<file path="src/rtl/reflet_fifo_port.sv">
// Memory-mapped byte-stream responder for the reflet_cpu data bus.
// Holds a CPU-filled TX FIFO drained by a valid/ready stream and a stream-filled RX FIFO popped by the CPU.
module reflet_fifo_port #(
    parameter int                  wordsize  = 8,
    parameter logic [wordsize-1:0] base_addr = 8'hF0,
    parameter int                  depth     = 8
) (
    input  logic                clk,
    input  logic                reset,
    input  logic [wordsize-1:0] addr,
    input  logic [wordsize-1:0] data_in,
    input  logic                write_en,
    output logic [wordsize-1:0] data_out,
    output logic [wordsize-1:0] tx_data,
    output logic                tx_valid,
    input  logic                tx_ready,
    input  logic [wordsize-1:0] rx_data,
    input  logic                rx_valid,
    output logic                rx_ready
);

    localparam int          AW       = (depth > 1) ? $clog2(depth) : 1;
    localparam logic [AW:0] CNT_FULL = (AW + 1)'(depth);

    typedef enum logic [1:0] {
        REG_DATA   = 2'd0,
        REG_STATUS = 2'd1,
        REG_POP    = 2'd2,
        REG_CTRL   = 2'd3
    } reg_sel_t;

    logic [wordsize-1:0] r_tx_mem [depth];
    logic [wordsize-1:0] r_rx_mem [depth];

    logic [AW-1:0]       r_tx_wptr, r_tx_rptr;
    logic [AW-1:0]       r_rx_wptr, r_rx_rptr;
    logic [AW:0]         r_tx_cnt, r_rx_cnt;
    logic                r_tx_ovf, r_rx_unf;
    logic [wordsize-1:0] r_rdata;

    logic                w_hit;
    reg_sel_t            w_reg;
    logic                w_cpu_wr;
    logic                w_wr_data, w_wr_status, w_wr_pop, w_wr_ctrl;
    logic                w_tx_full, w_tx_empty, w_rx_full, w_rx_empty;
    logic                w_tx_push, w_tx_pop, w_tx_flush;
    logic                w_rx_push, w_rx_pop, w_rx_flush;
    logic [wordsize-1:0] w_status;
    logic [wordsize-1:0] w_rdata_next;

    // Address decode and per-register write strobes
    assign w_hit       = (addr[wordsize-1:2] == base_addr[wordsize-1:2]);
    assign w_reg       = reg_sel_t'(addr[1:0]);
    assign w_cpu_wr    = write_en & w_hit;
    assign w_wr_data   = w_cpu_wr & (w_reg == REG_DATA);
    assign w_wr_status = w_cpu_wr & (w_reg == REG_STATUS);
    assign w_wr_pop    = w_cpu_wr & (w_reg == REG_POP);
    assign w_wr_ctrl   = w_cpu_wr & (w_reg == REG_CTRL);

    // All full/empty decisions come from the counts held at the start of the cycle
    assign w_tx_full  = (r_tx_cnt == CNT_FULL);
    assign w_tx_empty = (r_tx_cnt == '0);
    assign w_rx_full  = (r_rx_cnt == CNT_FULL);
    assign w_rx_empty = (r_rx_cnt == '0);

    assign w_tx_flush = w_wr_ctrl & data_in[0];
    assign w_rx_flush = w_wr_ctrl & data_in[1];
    assign w_tx_push  = w_wr_data & ~w_tx_full & ~w_tx_flush;
    assign w_tx_pop   = ~w_tx_empty & tx_ready & ~w_tx_flush;
    assign w_rx_push  = rx_valid & ~w_rx_full & ~w_rx_flush;
    assign w_rx_pop   = w_wr_pop & ~w_rx_empty & ~w_rx_flush;

    assign tx_valid = ~w_tx_empty;
    assign tx_data  = r_tx_mem[r_tx_rptr];
    assign rx_ready = ~w_rx_full;
    assign data_out = r_rdata;

    always_comb begin
        w_status      = '0;
        w_status[5:0] = {r_rx_unf, r_tx_ovf, w_rx_empty, w_rx_full, w_tx_empty, w_tx_full};
    end

    always_comb begin
        w_rdata_next = '0;
        if (w_hit) begin
            unique case (w_reg)
                REG_DATA:   w_rdata_next = w_rx_empty ? '0 : r_rx_mem[r_rx_rptr];
                REG_STATUS: w_rdata_next = w_status;
                default:    w_rdata_next = '0;
            endcase
        end
    end

    // Storage arrays carry no reset; pointers and counts define what is valid
    always_ff @(posedge clk) begin
        if (w_tx_push) r_tx_mem[r_tx_wptr] <= data_in;
        if (w_rx_push) r_rx_mem[r_rx_wptr] <= rx_data;
    end

    always_ff @(posedge clk or negedge reset) begin
        if (!reset) begin
            r_tx_wptr <= '0;
            r_tx_rptr <= '0;
            r_tx_cnt  <= '0;
        end else if (w_tx_flush) begin
            r_tx_wptr <= '0;
            r_tx_rptr <= '0;
            r_tx_cnt  <= '0;
        end else begin
            if (w_tx_push) r_tx_wptr <= r_tx_wptr + 1'b1;
            if (w_tx_pop)  r_tx_rptr <= r_tx_rptr + 1'b1;
            unique case ({w_tx_push, w_tx_pop})
                2'b10:   r_tx_cnt <= r_tx_cnt + 1'b1;
                2'b01:   r_tx_cnt <= r_tx_cnt - 1'b1;
                default: r_tx_cnt <= r_tx_cnt;
            endcase
        end
    end

    always_ff @(posedge clk or negedge reset) begin
        if (!reset) begin
            r_rx_wptr <= '0;
            r_rx_rptr <= '0;
            r_rx_cnt  <= '0;
        end else if (w_rx_flush) begin
            r_rx_wptr <= '0;
            r_rx_rptr <= '0;
            r_rx_cnt  <= '0;
        end else begin
            if (w_rx_push) r_rx_wptr <= r_rx_wptr + 1'b1;
            if (w_rx_pop)  r_rx_rptr <= r_rx_rptr + 1'b1;
            unique case ({w_rx_push, w_rx_pop})
                2'b10:   r_rx_cnt <= r_rx_cnt + 1'b1;
                2'b01:   r_rx_cnt <= r_rx_cnt - 1'b1;
                default: r_rx_cnt <= r_rx_cnt;
            endcase
        end
    end

    // Sticky flags: one register is targeted per write cycle, so set and clear never collide
    always_ff @(posedge clk or negedge reset) begin
        if (!reset) begin
            r_tx_ovf <= 1'b0;
            r_rx_unf <= 1'b0;
        end else begin
            if (w_wr_data && w_tx_full)
                r_tx_ovf <= 1'b1;
            else if (w_wr_status && data_in[4])
                r_tx_ovf <= 1'b0;

            if (w_wr_pop && w_rx_empty)
                r_rx_unf <= 1'b1;
            else if (w_wr_status && data_in[5])
                r_rx_unf <= 1'b0;
        end
    end

    always_ff @(posedge clk or negedge reset) begin
        if (!reset) r_rdata <= '0;
        else        r_rdata <= w_rdata_next;
    end

endmodule
</file>
<file path="config.mk">
export PLATFORM = ihp-sg13g2
export DESIGN_NAME = reflet_fifo_port
export DESIGN_NICKNAME = d
export VERILOG_FILES = /design/src/rtl/reflet_fifo_port.sv
export SDC_FILE = /design/constraint.sdc
export NUM_CORES = 1
export LEC_CHECK = 0
export ABC_AREA = 1
export CORE_MARGIN = 20
export CORE_UTILIZATION = 66
export CTS_CLUSTER_SIZE = 6
export DETAILED_ROUTE_END_ITERATION = 16
export DONT_BUFFER_PORTS = 1
export PLACE_DENSITY = 0.95
export SYNTH_ARGS = -nofsm -noshare
export SYNTH_HDL_FRONTEND = slang
export SYNTH_SLANG_ARGS = --single-unit
export TNS_END_PERCENT = 20
</file>
<file path="constraint.sdc">
create_clock -name clk -period 2.85 [get_ports clk]
set_clock_uncertainty 0.1 [all_clocks]
set_input_delay 0.4275 -clock clk [delete_from_list [all_inputs] [get_ports clk]]
set_output_delay 0.4275 -clock clk [all_outputs]
set_load 0.01 [all_outputs]
</file>
==> flow_metrics.py, run 1 <==
metrics = {
    "die": {
        "nWellTaps": 0,
        "die_area_um2": 33700,
        "ios": 47,
        "rows": 37,
        "start_util": 0.679,
        "core_um2": 20000,
        "die_w_um": 183,
        "die-height_um": 183,
    },
    "sta": {
        "rsz0062_at_grt": "no",
        "slew_violations": 0,
        "fin_crit_sh": 0.723,
        "final-setup-viol-count": 0,
        "fmax_ghz": 0.485,
        "finalHoldViolations": 0,
        "drv_fanout": 1,
        "worstMarginPinSlew_ns": 0.383,
        "setup-tns-final_ns": 0,
        "fin_ws_ns": 0.789,
        "finalHoldWorstSlack_ns": 0.0594,
        "maxSlewHeadroom": 0.847,
        "min_period_ns": 2.06,
    },
    "clocking": {
        "clk_pin_slew_ns": 0.03,
        "htree_levels": 5,
        "clock_latency_ns": 0.37,
        "ctsResizeCount": 0,
        "cts.sinks": 158,
        "cts_setup_buffers": 0,
        "cts_buffers": 49,
        "cts-root-buf": "buf_8",
        "cts_buffer_depth": 3,
        "holdBufCountCts": 0,
        "cts_tree": "built",
    },
    "global_routing": {
        "grt_pass1_vias": 6170,
        "grt_max_degree": 31,
        "grt_antenna_before_repair": 0,
        "grt-ovfl-total": 0,
        "grt_pass1_wl_um": 41800,
        "track_usage": 0.108,
    },
    "critical_path": {
        "ff2ff_setup_slack_ns": 1.03,
        "rr_endpoint": "r_rx_mem[5][5]",
        "cp_cell_sequence": "buf_1 > buf_1 > mux2_1 > nand2_1 > a21o_1 > o21ai_1",
        "r2r_cells": 13,
        "path_max_fanout": 8,
        "setup.worst_path.end_class": "output port",
        "worstPathRequired_ns": 2.32,
        "cp_data_arrival_time_ns": 1.53,
        "cp_slowest_cell": "dfrbpq_1",
        "start_kind": "flop",
        "reg2reg_from": "r_rx_cnt[0]",
        "cpPeakStageDelay_ns": 0.23,
        "critPathKind": "flop to output port",
        "cp_common_cell": "buf_1",
    },
    "cells_and_area": {
        "final_cell_mix": "nand2_1, dfrbpq_1, o21ai_1",
        "layout_commonest_cell": "nand2_1",
        "finalNonFillerCells": 1022,
        "final_nets": 1051,
        "antenna_cells": 0,
        "final_area_um2": 16000,
        "drive_gt1_frac": 0.0685,
        "area_growth_syn_to_layout_pct": 18.0,
        "fin_util": 0.801,
        "fillCellCount": 723,
    },
    "outcome": {
        "status": "finished, violations left",
        "violations": "max-fanout violations",
    },
    "detailed_routing": {
        "drc_errors": 0,
        "wl_metal2_um": 14600,
        "routed_via_density": 6.37,
        "wl_per_cell_um": 26.5,
        "wl_metal3_um": 10000,
        "wirelength_um": 27100,
        "firstDrtPassIters": 4,
        "dr_wl_metal4_um": 2420,
        "drtIter0Drc": 456,
        "vias": 6515,
        "final_antenna_net_count": 0,
    },
    "pwr": {
        "vdd_ir_drop_max_mv": 10.1,
        "power_mw": 7.50,
        "cellLeakagePower_nw": 372,
        "p_per_area_nw_per_um2": 468,
    },
    "synth": {
        "synth_cell_type_count": 30,
        "syn_avg_cell_area_um2": 16.3,
        "synthesis.area_um2": 13600,
        "syn_inst": 834,
        "ys_warn_count": 1,
        "yosysSeqAreaShare": 0.570,
        "ys_seq_elements": 158,
    },
    "placement": {
        "pre_cts_slack_ns": 0.660,
        "portBuffers": 0,
        "place_congestion": 0.471,
        "hpwl_um": 17800,
        "placed_cells": 971,
        "dpl_cell_area_um2": 14500,
    },
    "run": {
        "drv_cap": 0,
    },
    "min_path": {
        "hold_class": "input port to async pin",
    },
}
[final cells by class]
| class | count | area, µm² | share of cell area |
|---|---|---|---|
| clock buffers | 49 | 1500 | 0.0939 |
| clock inverters | 2 | 10.9 | 0.000679 |
| inverters | 62 | 343 | 0.0214 |
| multi-input cells | 565 | 5070 | 0.317 |
| flip-flops and latches | 158 | 7740 | 0.483 |
| tie cells | 128 | 929 | 0.0580 |
| repair buffers | 58 | 423 | 0.0264 |
[synthesized netlist by cell type]
master	instances	area, µm²
nand4_1	3	32.7
xnor2_1	3	43.5
a21o_1	6	76.2
nor4_2	1	21.8
a22oi_1	9	97.6
nor4_1	1	10.9
buf_2	23	209
buf_4	4	58.1
nand2_1	173	1260
nand2_2	7	76.2
a21oi_1	33	299
nor2_1	23	167
nand2b_1	45	408
o21ai_1	151	1370
inv_2	3	21.8
a221oi_1	19	276
nor3_1	9	81.6
nand3b_1	2	25.4
a21oi_2	3	43.5
nor2b_1	3	27.2
nor2_2	5	54.4
xor2_1	2	29.0
and3_1	1	12.7
nor2b_2	1	12.7
dfrbpq_1	158	7740
inv_1	59	321
tiehi	1	7.26
mux2_1	7	127
buf_1	21	152
nand3_1	58	526
[worst max path at each step]
stage / start / end / slack, ns / depth (start not counted)
2_1_floorplan: addr[5] / r_tx_cnt[3] / 1.18 / 16
3_3_place_gp: addr[5] / r_tx_mem[5][7] / 0.74 / 8
3_5_place_dp: addr[5] / r_tx_mem[5][2] / 0.66 / 8
4_1_cts: r_tx_rptr[0] / tx_data[6] / 0.79 / 6
5_1_grt: r_tx_rptr[0] / tx_data[4] / 0.70 / 7
6_report: r_tx_rptr[0] / tx_data[6] / 0.79 / 6
[flip-flops by register name (all words and copies together), names as in the netlist, 4 cells and up]
| register | flops |
|---|---|
| r_rx_cnt | 4 |
| data_out | 8 |
| r_tx_mem | 64 |
| r_rx_mem | 64 |
| r_tx_cnt | 4 |
[kinds of logic (layout without fill, tap and decap cells)]
family,Yosys count,in the layout,share of synthesized area
buffers and inverters,110,171,0.0561
AOI/OAI and AO/OA,221,221,0.159
DFF,158,158,0.570
muxes,7,7,0.00935
other,1,128,0.000534
and+or+nand+nor,332,332,0.200
xor gates and xnor gates,5,5,0.00534
[power breakdown]
part           internal (mW)  switching (mW)
sequential              3.71           0.227
clock                   1.66           0.744
combinational          0.429           0.725
[layer usage]
layer   GRT usage  vias to the layer above  share of wire
Metal2      0.306                     2956           0.54
Metal1          -                     3181              -
Metal3      0.138                      378           0.37
Metal4     0.0115                        0          0.089
Metal5          0                        -              0
[worst max-delay path: cells and delay by family, from the launching register on]
kind | cells | cell delay, ns
simple gates | 1 | 0.06
flops | 1 | 0.23
buf+inv | 2 | 0.43
mux | 1 | 0.21
compound gates | 2 | 0.25
Power figures use the tool's default switching activity.
==> run 2, diff against run 1 <==
--- a/config.mk
+++ b/config.mk
@@ -7,11 +7,11 @@
 export LEC_CHECK = 0
 export ABC_AREA = 1
 export CORE_MARGIN = 20
-export CORE_UTILIZATION = 66
+export CORE_UTILIZATION = 56
 export CTS_CLUSTER_SIZE = 6
 export DETAILED_ROUTE_END_ITERATION = 16
 export DONT_BUFFER_PORTS = 1
-export PLACE_DENSITY = 0.95
+export PLACE_DENSITY = 0.87
 export SYNTH_ARGS = -nofsm -noshare
 export SYNTH_HDL_FRONTEND = slang
 export SYNTH_SLANG_ARGS = --single-unit
==> constraint.sdc (replaced) <==
create_clock -name clk -period 1.85 [get_ports clk]
set_clock_uncertainty 0.1 [all_clocks]
set_input_delay 0.2775 -clock clk [delete_from_list [all_inputs] [get_ports clk]]
set_output_delay 0.2775 -clock clk [all_outputs]
set_load 0.01 [all_outputs]
==> run 2 against run 1 <==
Against the previous run:
- the run still ends with max-fanout violations unresolved
- clock power grew 53%
- first-iteration DRC count is 7.5% lower
- largest cell class unchanged
- critical path type unchanged
- via count fell by 4.1%
- non-clock buffer count increased by 25
- global-route usage is 2.4 points lower
- final area is 1.8% higher
- critical path depth shrank 1
- cell count is 2.4% higher
- clock-buffer cell count did not move
- register-to-register slack worse by 0.81 ns
- hold slack worse by 0.011 ns
==> flow_metrics.py, run 2 (synthesized netlist as in run 1, its figures left out) <==
metrics = {
    "critical_path": {
        "worstPathRequired_ns": 1.47,
        "start_kind": "flop",
        "path_max_fanout": 8,
        "critPathKind": "flop to output port",
        "cp_data_arrival_time_ns": 1.39,
        "setup.worst_path.end_class": "output port",
    },
    "placement": {
        "hpwl_um": 17300,
        "pre_cts_slack_ns": 0.109,
        "place_congestion": 0.483,
        "portBuffers": 0,
    },
    "die": {
        "start_util": 0.578,
        "die_w_um": 196,
        "die_area_um2": 38300,
        "rows": 40,
        "nWellTaps": 0,
        "die-height_um": 196,
        "core_um2": 23500,
        "ios": 47,
    },
    "sta": {
        "fmax_ghz": 0.566,
        "finalHoldWorstSlack_ns": 0.0479,
        "finalHoldViolations": 0,
        "slew_violations": 0,
        "final-setup-viol-count": 0,
        "rsz0062_at_grt": "yes",
        "fin_ws_ns": 0.0840,
        "fin_crit_sh": 0.955,
        "min_period_ns": 1.77,
        "maxSlewHeadroom": 0.865,
        "worstMarginPinSlew_ns": 0.338,
        "drv_fanout": 1,
    },
    "clocking": {
        "cts-root-buf": "buf_8",
        "htree_levels": 5,
        "cts_setup_buffers": 0,
        "clock_latency_ns": 0.37,
        "clk_pin_slew_ns": 0.03,
        "cts_buffer_depth": 3,
        "cts_tree": "built",
        "cts.sinks": 158,
        "cts_buffers": 49,
    },
    "detailed_routing": {
        "final_antenna_net_count": 0,
        "vias": 6251,
        "wl_per_cell_um": 23.0,
        "drtIter0Drc": 422,
        "routed_via_density": 5.97,
        "wirelength_um": 24100,
        "drc_errors": 0,
        "firstDrtPassIters": 5,
    },
    "global_routing": {
        "grt-ovfl-total": 0,
        "grt_pass1_wl_um": 38100,
        "use_metal4": 0.00161,
        "grt_pass1_vias": 6158,
        "grt.metal2_usage": 0.218,
        "grt_antenna_before_repair": 0,
        "use_metal3": 0.127,
        "grt_max_degree": 31,
        "busiest_layer": "Metal2",
        "track_usage": 0.0840,
    },
    "cells_and_area": {
        "antenna_cells": 0,
        "layout_commonest_cell": "nand2_1",
        "final_cell_mix": "nand2_1, dfrbpq_1, o21ai_1",
        "area_growth_syn_to_layout_pct": 20.0,
        "fillCellCount": 1046,
        "final_nets": 1076,
        "drive_gt1_frac": 0.0774,
    },
    "outcome": {
        "status": "finished, violations left",
        "violations": "max-fanout violations",
    },
    "run": {
        "drv_cap": 0,
    },
    "min_path": {
        "hold_class": "input port to flop",
    },
    "pwr": {
        "vdd_ir_drop_max_mv": 19.2,
        "cellLeakagePower_nw": 563,
        "p_per_area_nw_per_um2": 704,
    },
}
-- run 2: cell types whose count changed in the layout (fill, tap and decap cells not counted) --
| cell | previous run | this run |
|---|---|---|
| dlygate4sd3_1 | 0 | 5 |
| inv_1 | 61 | 60 |
| a21oi_2 | 3 | 4 |
| a21oi_1 | 33 | 32 |
| buf_8 | 33 | 34 |
| inv_2 | 3 | 4 |
| buf_4 | 0 | 3 |
| buf_1 | 57 | 68 |
| buf_2 | 1 | 6 |
-- run 2: routing by layer --
layer / vias up / wire, µm / part of all wire
Metal1: 3223 / - / -
Metal3: 211 / 10000 / 0.42
Metal5: - / 0 / 0
Metal2: 2817 / 12800 / 0.53
Metal4: 0 / 1250 / 0.052
-- run 2: timing repair --
action | CTS | global route
setup endpoints to repair | 0 | 6
hold endpoints to repair | 36 | 0
hold buffers | 5 | 0
gates resized for setup | 0 | 6
-- run 2: where the power goes --
group / total, mW / internal [mW] / switching (mW)
logic: 1.76 / 0.693 / 1.07
clock network: 3.68 / 2.56 / 1.12
registers: 6.04 / 5.72 / 0.321
-- run 2: stage by stage --
| stage | util | setup TNS [ns] | cell area [µm²] | cells | power, mW |
|---|---|---|---|---|---|
| 4_1_cts | 0.691 | 0 | 16200 | 1041 | 11.5 |
| 6_report | 0.693 | 0 | 16300 | 1047 | 11.5 |
| 5_1_grt | 0.693 | -0.0532 | 16300 | 1047 | 11.9 |
| 3_3_place_gp | 0.623 | 0 | 14600 | 985 | 7.66 |
| 2_1_floorplan | - | 0 | 14500 | 961 | 7.29 |
| 3_5_place_dp | 0.623 | 0 | 14600 | 985 | 7.75 |
-- run 2: worst max-delay path: stages, from the launching register on --
cell and delay [ns]:
dfrbpq_1 0.26, buf_4 0.17, buf_1 0.15, mux2_1 0.21, a22oi_1 0.10, a21oi_1 0.14
-- run 2: cell type report --
type,instances,area [µm²],share of cell area
Sequential cell,158,7740,0.475
Multi-Input combinational cell,565,5080,0.312
Clock buffer,49,1500,0.0922
Tie cell,128,929,0.0570
Timing Repair Buffer,83,697,0.0427
Inverter,62,345,0.0211
Clock inverter,2,10.9,0.000668
-- run 2: worst paths after layout --
path | to | cells after the start | from | slack, ns
worst max-delay path | tx_data[3] | 5 | r_tx_rptr[0] | 0.08
worst min-delay path | r_tx_rptr[0] | 3 | tx_ready | 0.05
worst max register to register | r_rx_mem[4][7] | 9 | r_rx_cnt[0] | 0.22
worst min register to register | r_rx_mem[1][4] | 2 | r_rx_mem[1][4] | 0.18
max in group asynchronous | r_rx_rptr[0] | 4 | reset | 0.65
min in group asynchronous | r_rx_rptr[1] | 2 | reset | 0.54
==> run 3, diff against run 2 <==
--- a/config.mk
+++ b/config.mk
@@ -5,13 +5,12 @@
 export SDC_FILE = /design/constraint.sdc
 export NUM_CORES = 1
 export LEC_CHECK = 0
-export ABC_AREA = 1
 export CORE_MARGIN = 20
-export CORE_UTILIZATION = 56
+export CORE_UTILIZATION = 60
 export CTS_CLUSTER_SIZE = 6
 export DETAILED_ROUTE_END_ITERATION = 16
 export DONT_BUFFER_PORTS = 1
-export PLACE_DENSITY = 0.87
+export PLACE_DENSITY = 0.88
 export SYNTH_ARGS = -nofsm -noshare
 export SYNTH_HDL_FRONTEND = slang
 export SYNTH_SLANG_ARGS = --single-unit
==> constraint.sdc (replaced) <==
create_clock -name clk -period 1.71 [get_ports clk]
set_clock_uncertainty 0.1 [all_clocks]
set_input_delay 0.2565 -clock clk [delete_from_list [all_inputs] [get_ports clk]]
set_output_delay 0.2565 -clock clk [all_outputs]
set_load 0.01 [all_outputs]
==> run 3 against run 2 <==
Against the previous run:
- highest routed layer is now Metal5
- the run still ends with max-fanout violations unresolved
- cell count decreased by 27%
- clock power increased by 9.8%
- die area decreased by 3.0%
- flip-flop and latch count unchanged
==> flow_metrics.py, run 3 <==
metrics = {
    "critical_path": {
        "crit_buf_inv": 1,
        "worstPathRequired_ns": 1.35,
        "r2r_cells": 6,
        "ff2ff_setup_slack_ns": 0.07,
        "cp_slowest_cell": "dfrbpq_1",
        "setup.worst_path.end_class": "output port",
        "cpPeakStageDelay_ns": 0.30,
        "reg2reg_from": "r_rx_rptr[1]",
        "rr_endpoint": "data_out[3]",
        "critPathKind": "flop to output port",
        "cp_top_family": "multiplexers",
        "start_kind": "flop",
        "cp_cell_sequence": "buf_4 > mux4_1 > mux2_1",
        "path_max_fanout": 8,
        "cp_data_arrival_time_ns": 1.34,
    },
    "global_routing": {
        "grt-ovfl-total": 0,
        "track_usage": 0.0914,
        "grt_pass1_wl_um": 38200,
        "grt_pass1_vias": 5200,
        "grt_max_degree": 31,
        "grt_antenna_before_repair": 0,
    },
    "die": {
        "ios": 47,
        "die_w_um": 193,
        "rows": 39,
        "start_util": 0.623,
        "nWellTaps": 0,
        "core_um2": 22500,
        "die_area_um2": 37200,
        "die-height_um": 193,
    },
    "cells_and_area": {
        "finalNonFillerCells": 765,
        "final_cell_mix": "dfrbpq_1, mux2_1, tiehi",
        "final_nets": 794,
        "drive_gt1_frac": 0.0941,
        "multiInputGateArea_um2": 5550,
        "seq_area_um2": 7740,
        "area_growth_syn_to_layout_pct": 18.0,
        "antenna_cells": 0,
        "layout_commonest_cell": "dfrbpq_1",
        "fillCellCount": 828,
        "fin_util": 0.735,
    },
    "detailed_routing": {
        "dr_wl_metal4_um": 1040,
        "routed_via_density": 6.59,
        "drtIter0Drc": 380,
        "wl_metal3_um": 9780,
        "wirelength_um": 25200,
        "final_antenna_net_count": 0,
        "wl_metal2_um": 14300,
        "firstDrtPassIters": 4,
        "vias": 5044,
        "wl_per_cell_um": 32.9,
        "drc_errors": 0,
    },
    "pwr": {
        "p_int_mw": 10.4,
        "p_seq_frac": 0.518,
        "vdd_ir_drop_max_mv": 6.36,
        "cellLeakagePower_nw": 515,
        "p_sw_frac": 0.193,
        "pwr-share-clk": 0.313,
        "power_mw": 12.9,
        "netSwitchingPower_mw": 2.49,
        "pwr-share-comb": 0.169,
        "p_per_area_nw_per_um2": 781,
    },
    "placement": {
        "placed_cells": 686,
        "pre_cts_slack_ns": -0.110,
        "portBuffers": 0,
        "hpwl_um": 16700,
        "place_congestion": 0.476,
    },
    "synth": {
        "synth_comb_area_leader": "multiplexers",
        "yosys.area.top_type": "dfrbpq_1",
        "yosysSeqAreaShare": 0.552,
        "muxShareOfSynthArea": 0.276,
        "synth_cell_type_count": 33,
        "synth_common_cells": "dfrbpq_1, mux2_1, nor2_1, mux4_1, buf_1",
        "synth_top_area_share": 0.552,
        "synthSimpleGateAreaFrac": 0.0826,
        "synth_xor_area_frac": 0.0145,
        "syn_inst": 583,
        "synth_most_common_cell": "dfrbpq_1",
        "synth_area_leaders": "dfrbpq_1, mux2_1, mux4_1, nor2_1, buf_1",
        "synth_compound_area_frac": 0.0226,
        "ys_seq_elements": 158,
        "synthesis.area_um2": 14000,
        "ys_warn_count": 1,
        "synthFlopType": "dfrbpq_1",
        "syn_avg_cell_area_um2": 24.0,
    },
    "sta": {
        "finalHoldWorstSlack_ns": 0.0183,
        "fin_ws_ns": 0.0104,
        "worstMarginPinSlew_ns": 0.778,
        "finalHoldViolations": 0,
        "min_period_ns": 1.70,
        "final-setup-viol-count": 0,
        "rsz0062_at_grt": "yes",
        "slew_violations": 0,
        "fmax_ghz": 0.588,
        "maxSlewHeadroom": 0.690,
        "fin_crit_sh": 0.994,
        "drv_fanout": 1,
    },
    "min_path": {
        "holdPathStages": 3,
        "hold_class": "input port to flop",
        "hold_path.startpoint": "write_en",
        "min_to": "r_tx_cnt[2]",
    },
    "outcome": {
        "violations": "max-fanout violations",
        "status": "finished, violations left",
    },
    "clocking": {
        "clk_pin_slew_ns": 0.03,
        "cts_buffer_depth": 3,
        "cts_setup_buffers": 0,
        "cts-root-buf": "buf_8",
        "cts.sinks": 158,
        "cts_buffers": 49,
        "htree_levels": 5,
        "clock_latency_ns": 0.37,
        "cts_tree": "built",
    },
    "run": {
        "drv_cap": 0,
    },
}
[run 3: changes by cell type in the layout (fill, tap and decap cells not counted), sizes merged, moves of 9 or more]
cell	before	now
dlygate4sd3	5	22
a21oi	36	9
and2	0	11
nand2b	45	5
mux4	0	32
nand3	58	15
mux2	7	146
o21ai	151	12
nand2	180	17
a221oi	19	1
nand4	3	12
inv	64	16
buf	127	90
[run 3: worst max path at each step]
stage / startpoint / endpoint / slack [ns] / depth (start not counted)
5_1_grt: r_tx_rptr[0] / tx_data[1] / -0.05 / 3
6_report: r_tx_rptr[0] / tx_data[1] / 0.01 / 3
3_3_place_gp: addr[2] / r_rx_mem[2][3] / -0.005 / 6
4_1_cts: r_tx_rptr[0] / tx_data[1] / -0.02 / 3
3_5_place_dp: addr[2] / r_rx_mem[2][2] / -0.11 / 6
2_1_floorplan: addr[7] / r_tx_mem[2][0] / 0.36 / 7
[run 3: logic make-up (layout without fill, tap and decap cells)]
family | after synthesis | count (layout)
flip-flops | 158 | 158
AND/OR/NAND/NOR | 128 | 128
multiplexers | 178 | 178
buffers and inverters | 73 | 128
other | 1 | 128
AO/OA/AOI/OAI | 31 | 31
XOR/XNOR | 14 | 14
[run 3: power by group through the flow]
stage               Sequential, mW  Clock, mW  Combinational, mW
floorplan                     6.50          0               1.96
global placement              6.67          0               2.00
detailed placement            6.72          0               2.07
CTS                           6.69       4.05               2.16
global route                  6.75       4.23               2.32
finish                        6.69       4.04               2.18
[run 3: cell type report]
type,instances,area share
tie cells,128,0.0562
repair buffers,63,0.0434
multi-input cells,351,0.336
clock inverters,2,0.000659
flip-flops and latches,158,0.468
clock buffers,49,0.0910
inverters,14,0.00461
[run 3: what timing repair did]
item	4_1_cts	5_1_grt
hold buffers	22	0
endpoints found under the hold margin	164	0
cloned	0	0
pin swaps	0	1
endpoints found under the setup margin	2	21
resized for setup	0	2
[run 3: per-layer routing]
layer / up-vias / GRT usage / part of all wire
Metal1: 2475 / - / -
Metal2: 2371 / 0.248 / 0.57
Metal3: 194 / 0.129 / 0.39
Metal4: 4 / 0.00290 / 0.041
Metal5: - / 0 / 0.00040
[run 3: tightest hold or removal path: stages]
cell and delay (ns):
and3_1 0.06, a221oi_1 0.09, a21oi_1 0.04
[run 3: through the flow]
| step | TNS (ns) | area (µm²) |
|---|---|---|
| floorplan | 0 | 14900 |
| global placement | -0.0242 | 14600 |
| detailed placement | -1.09 | 14600 |
| CTS | -0.0222 | 16500 |
| global route | -0.277 | 16500 |
| finish | 0 | 16500 |
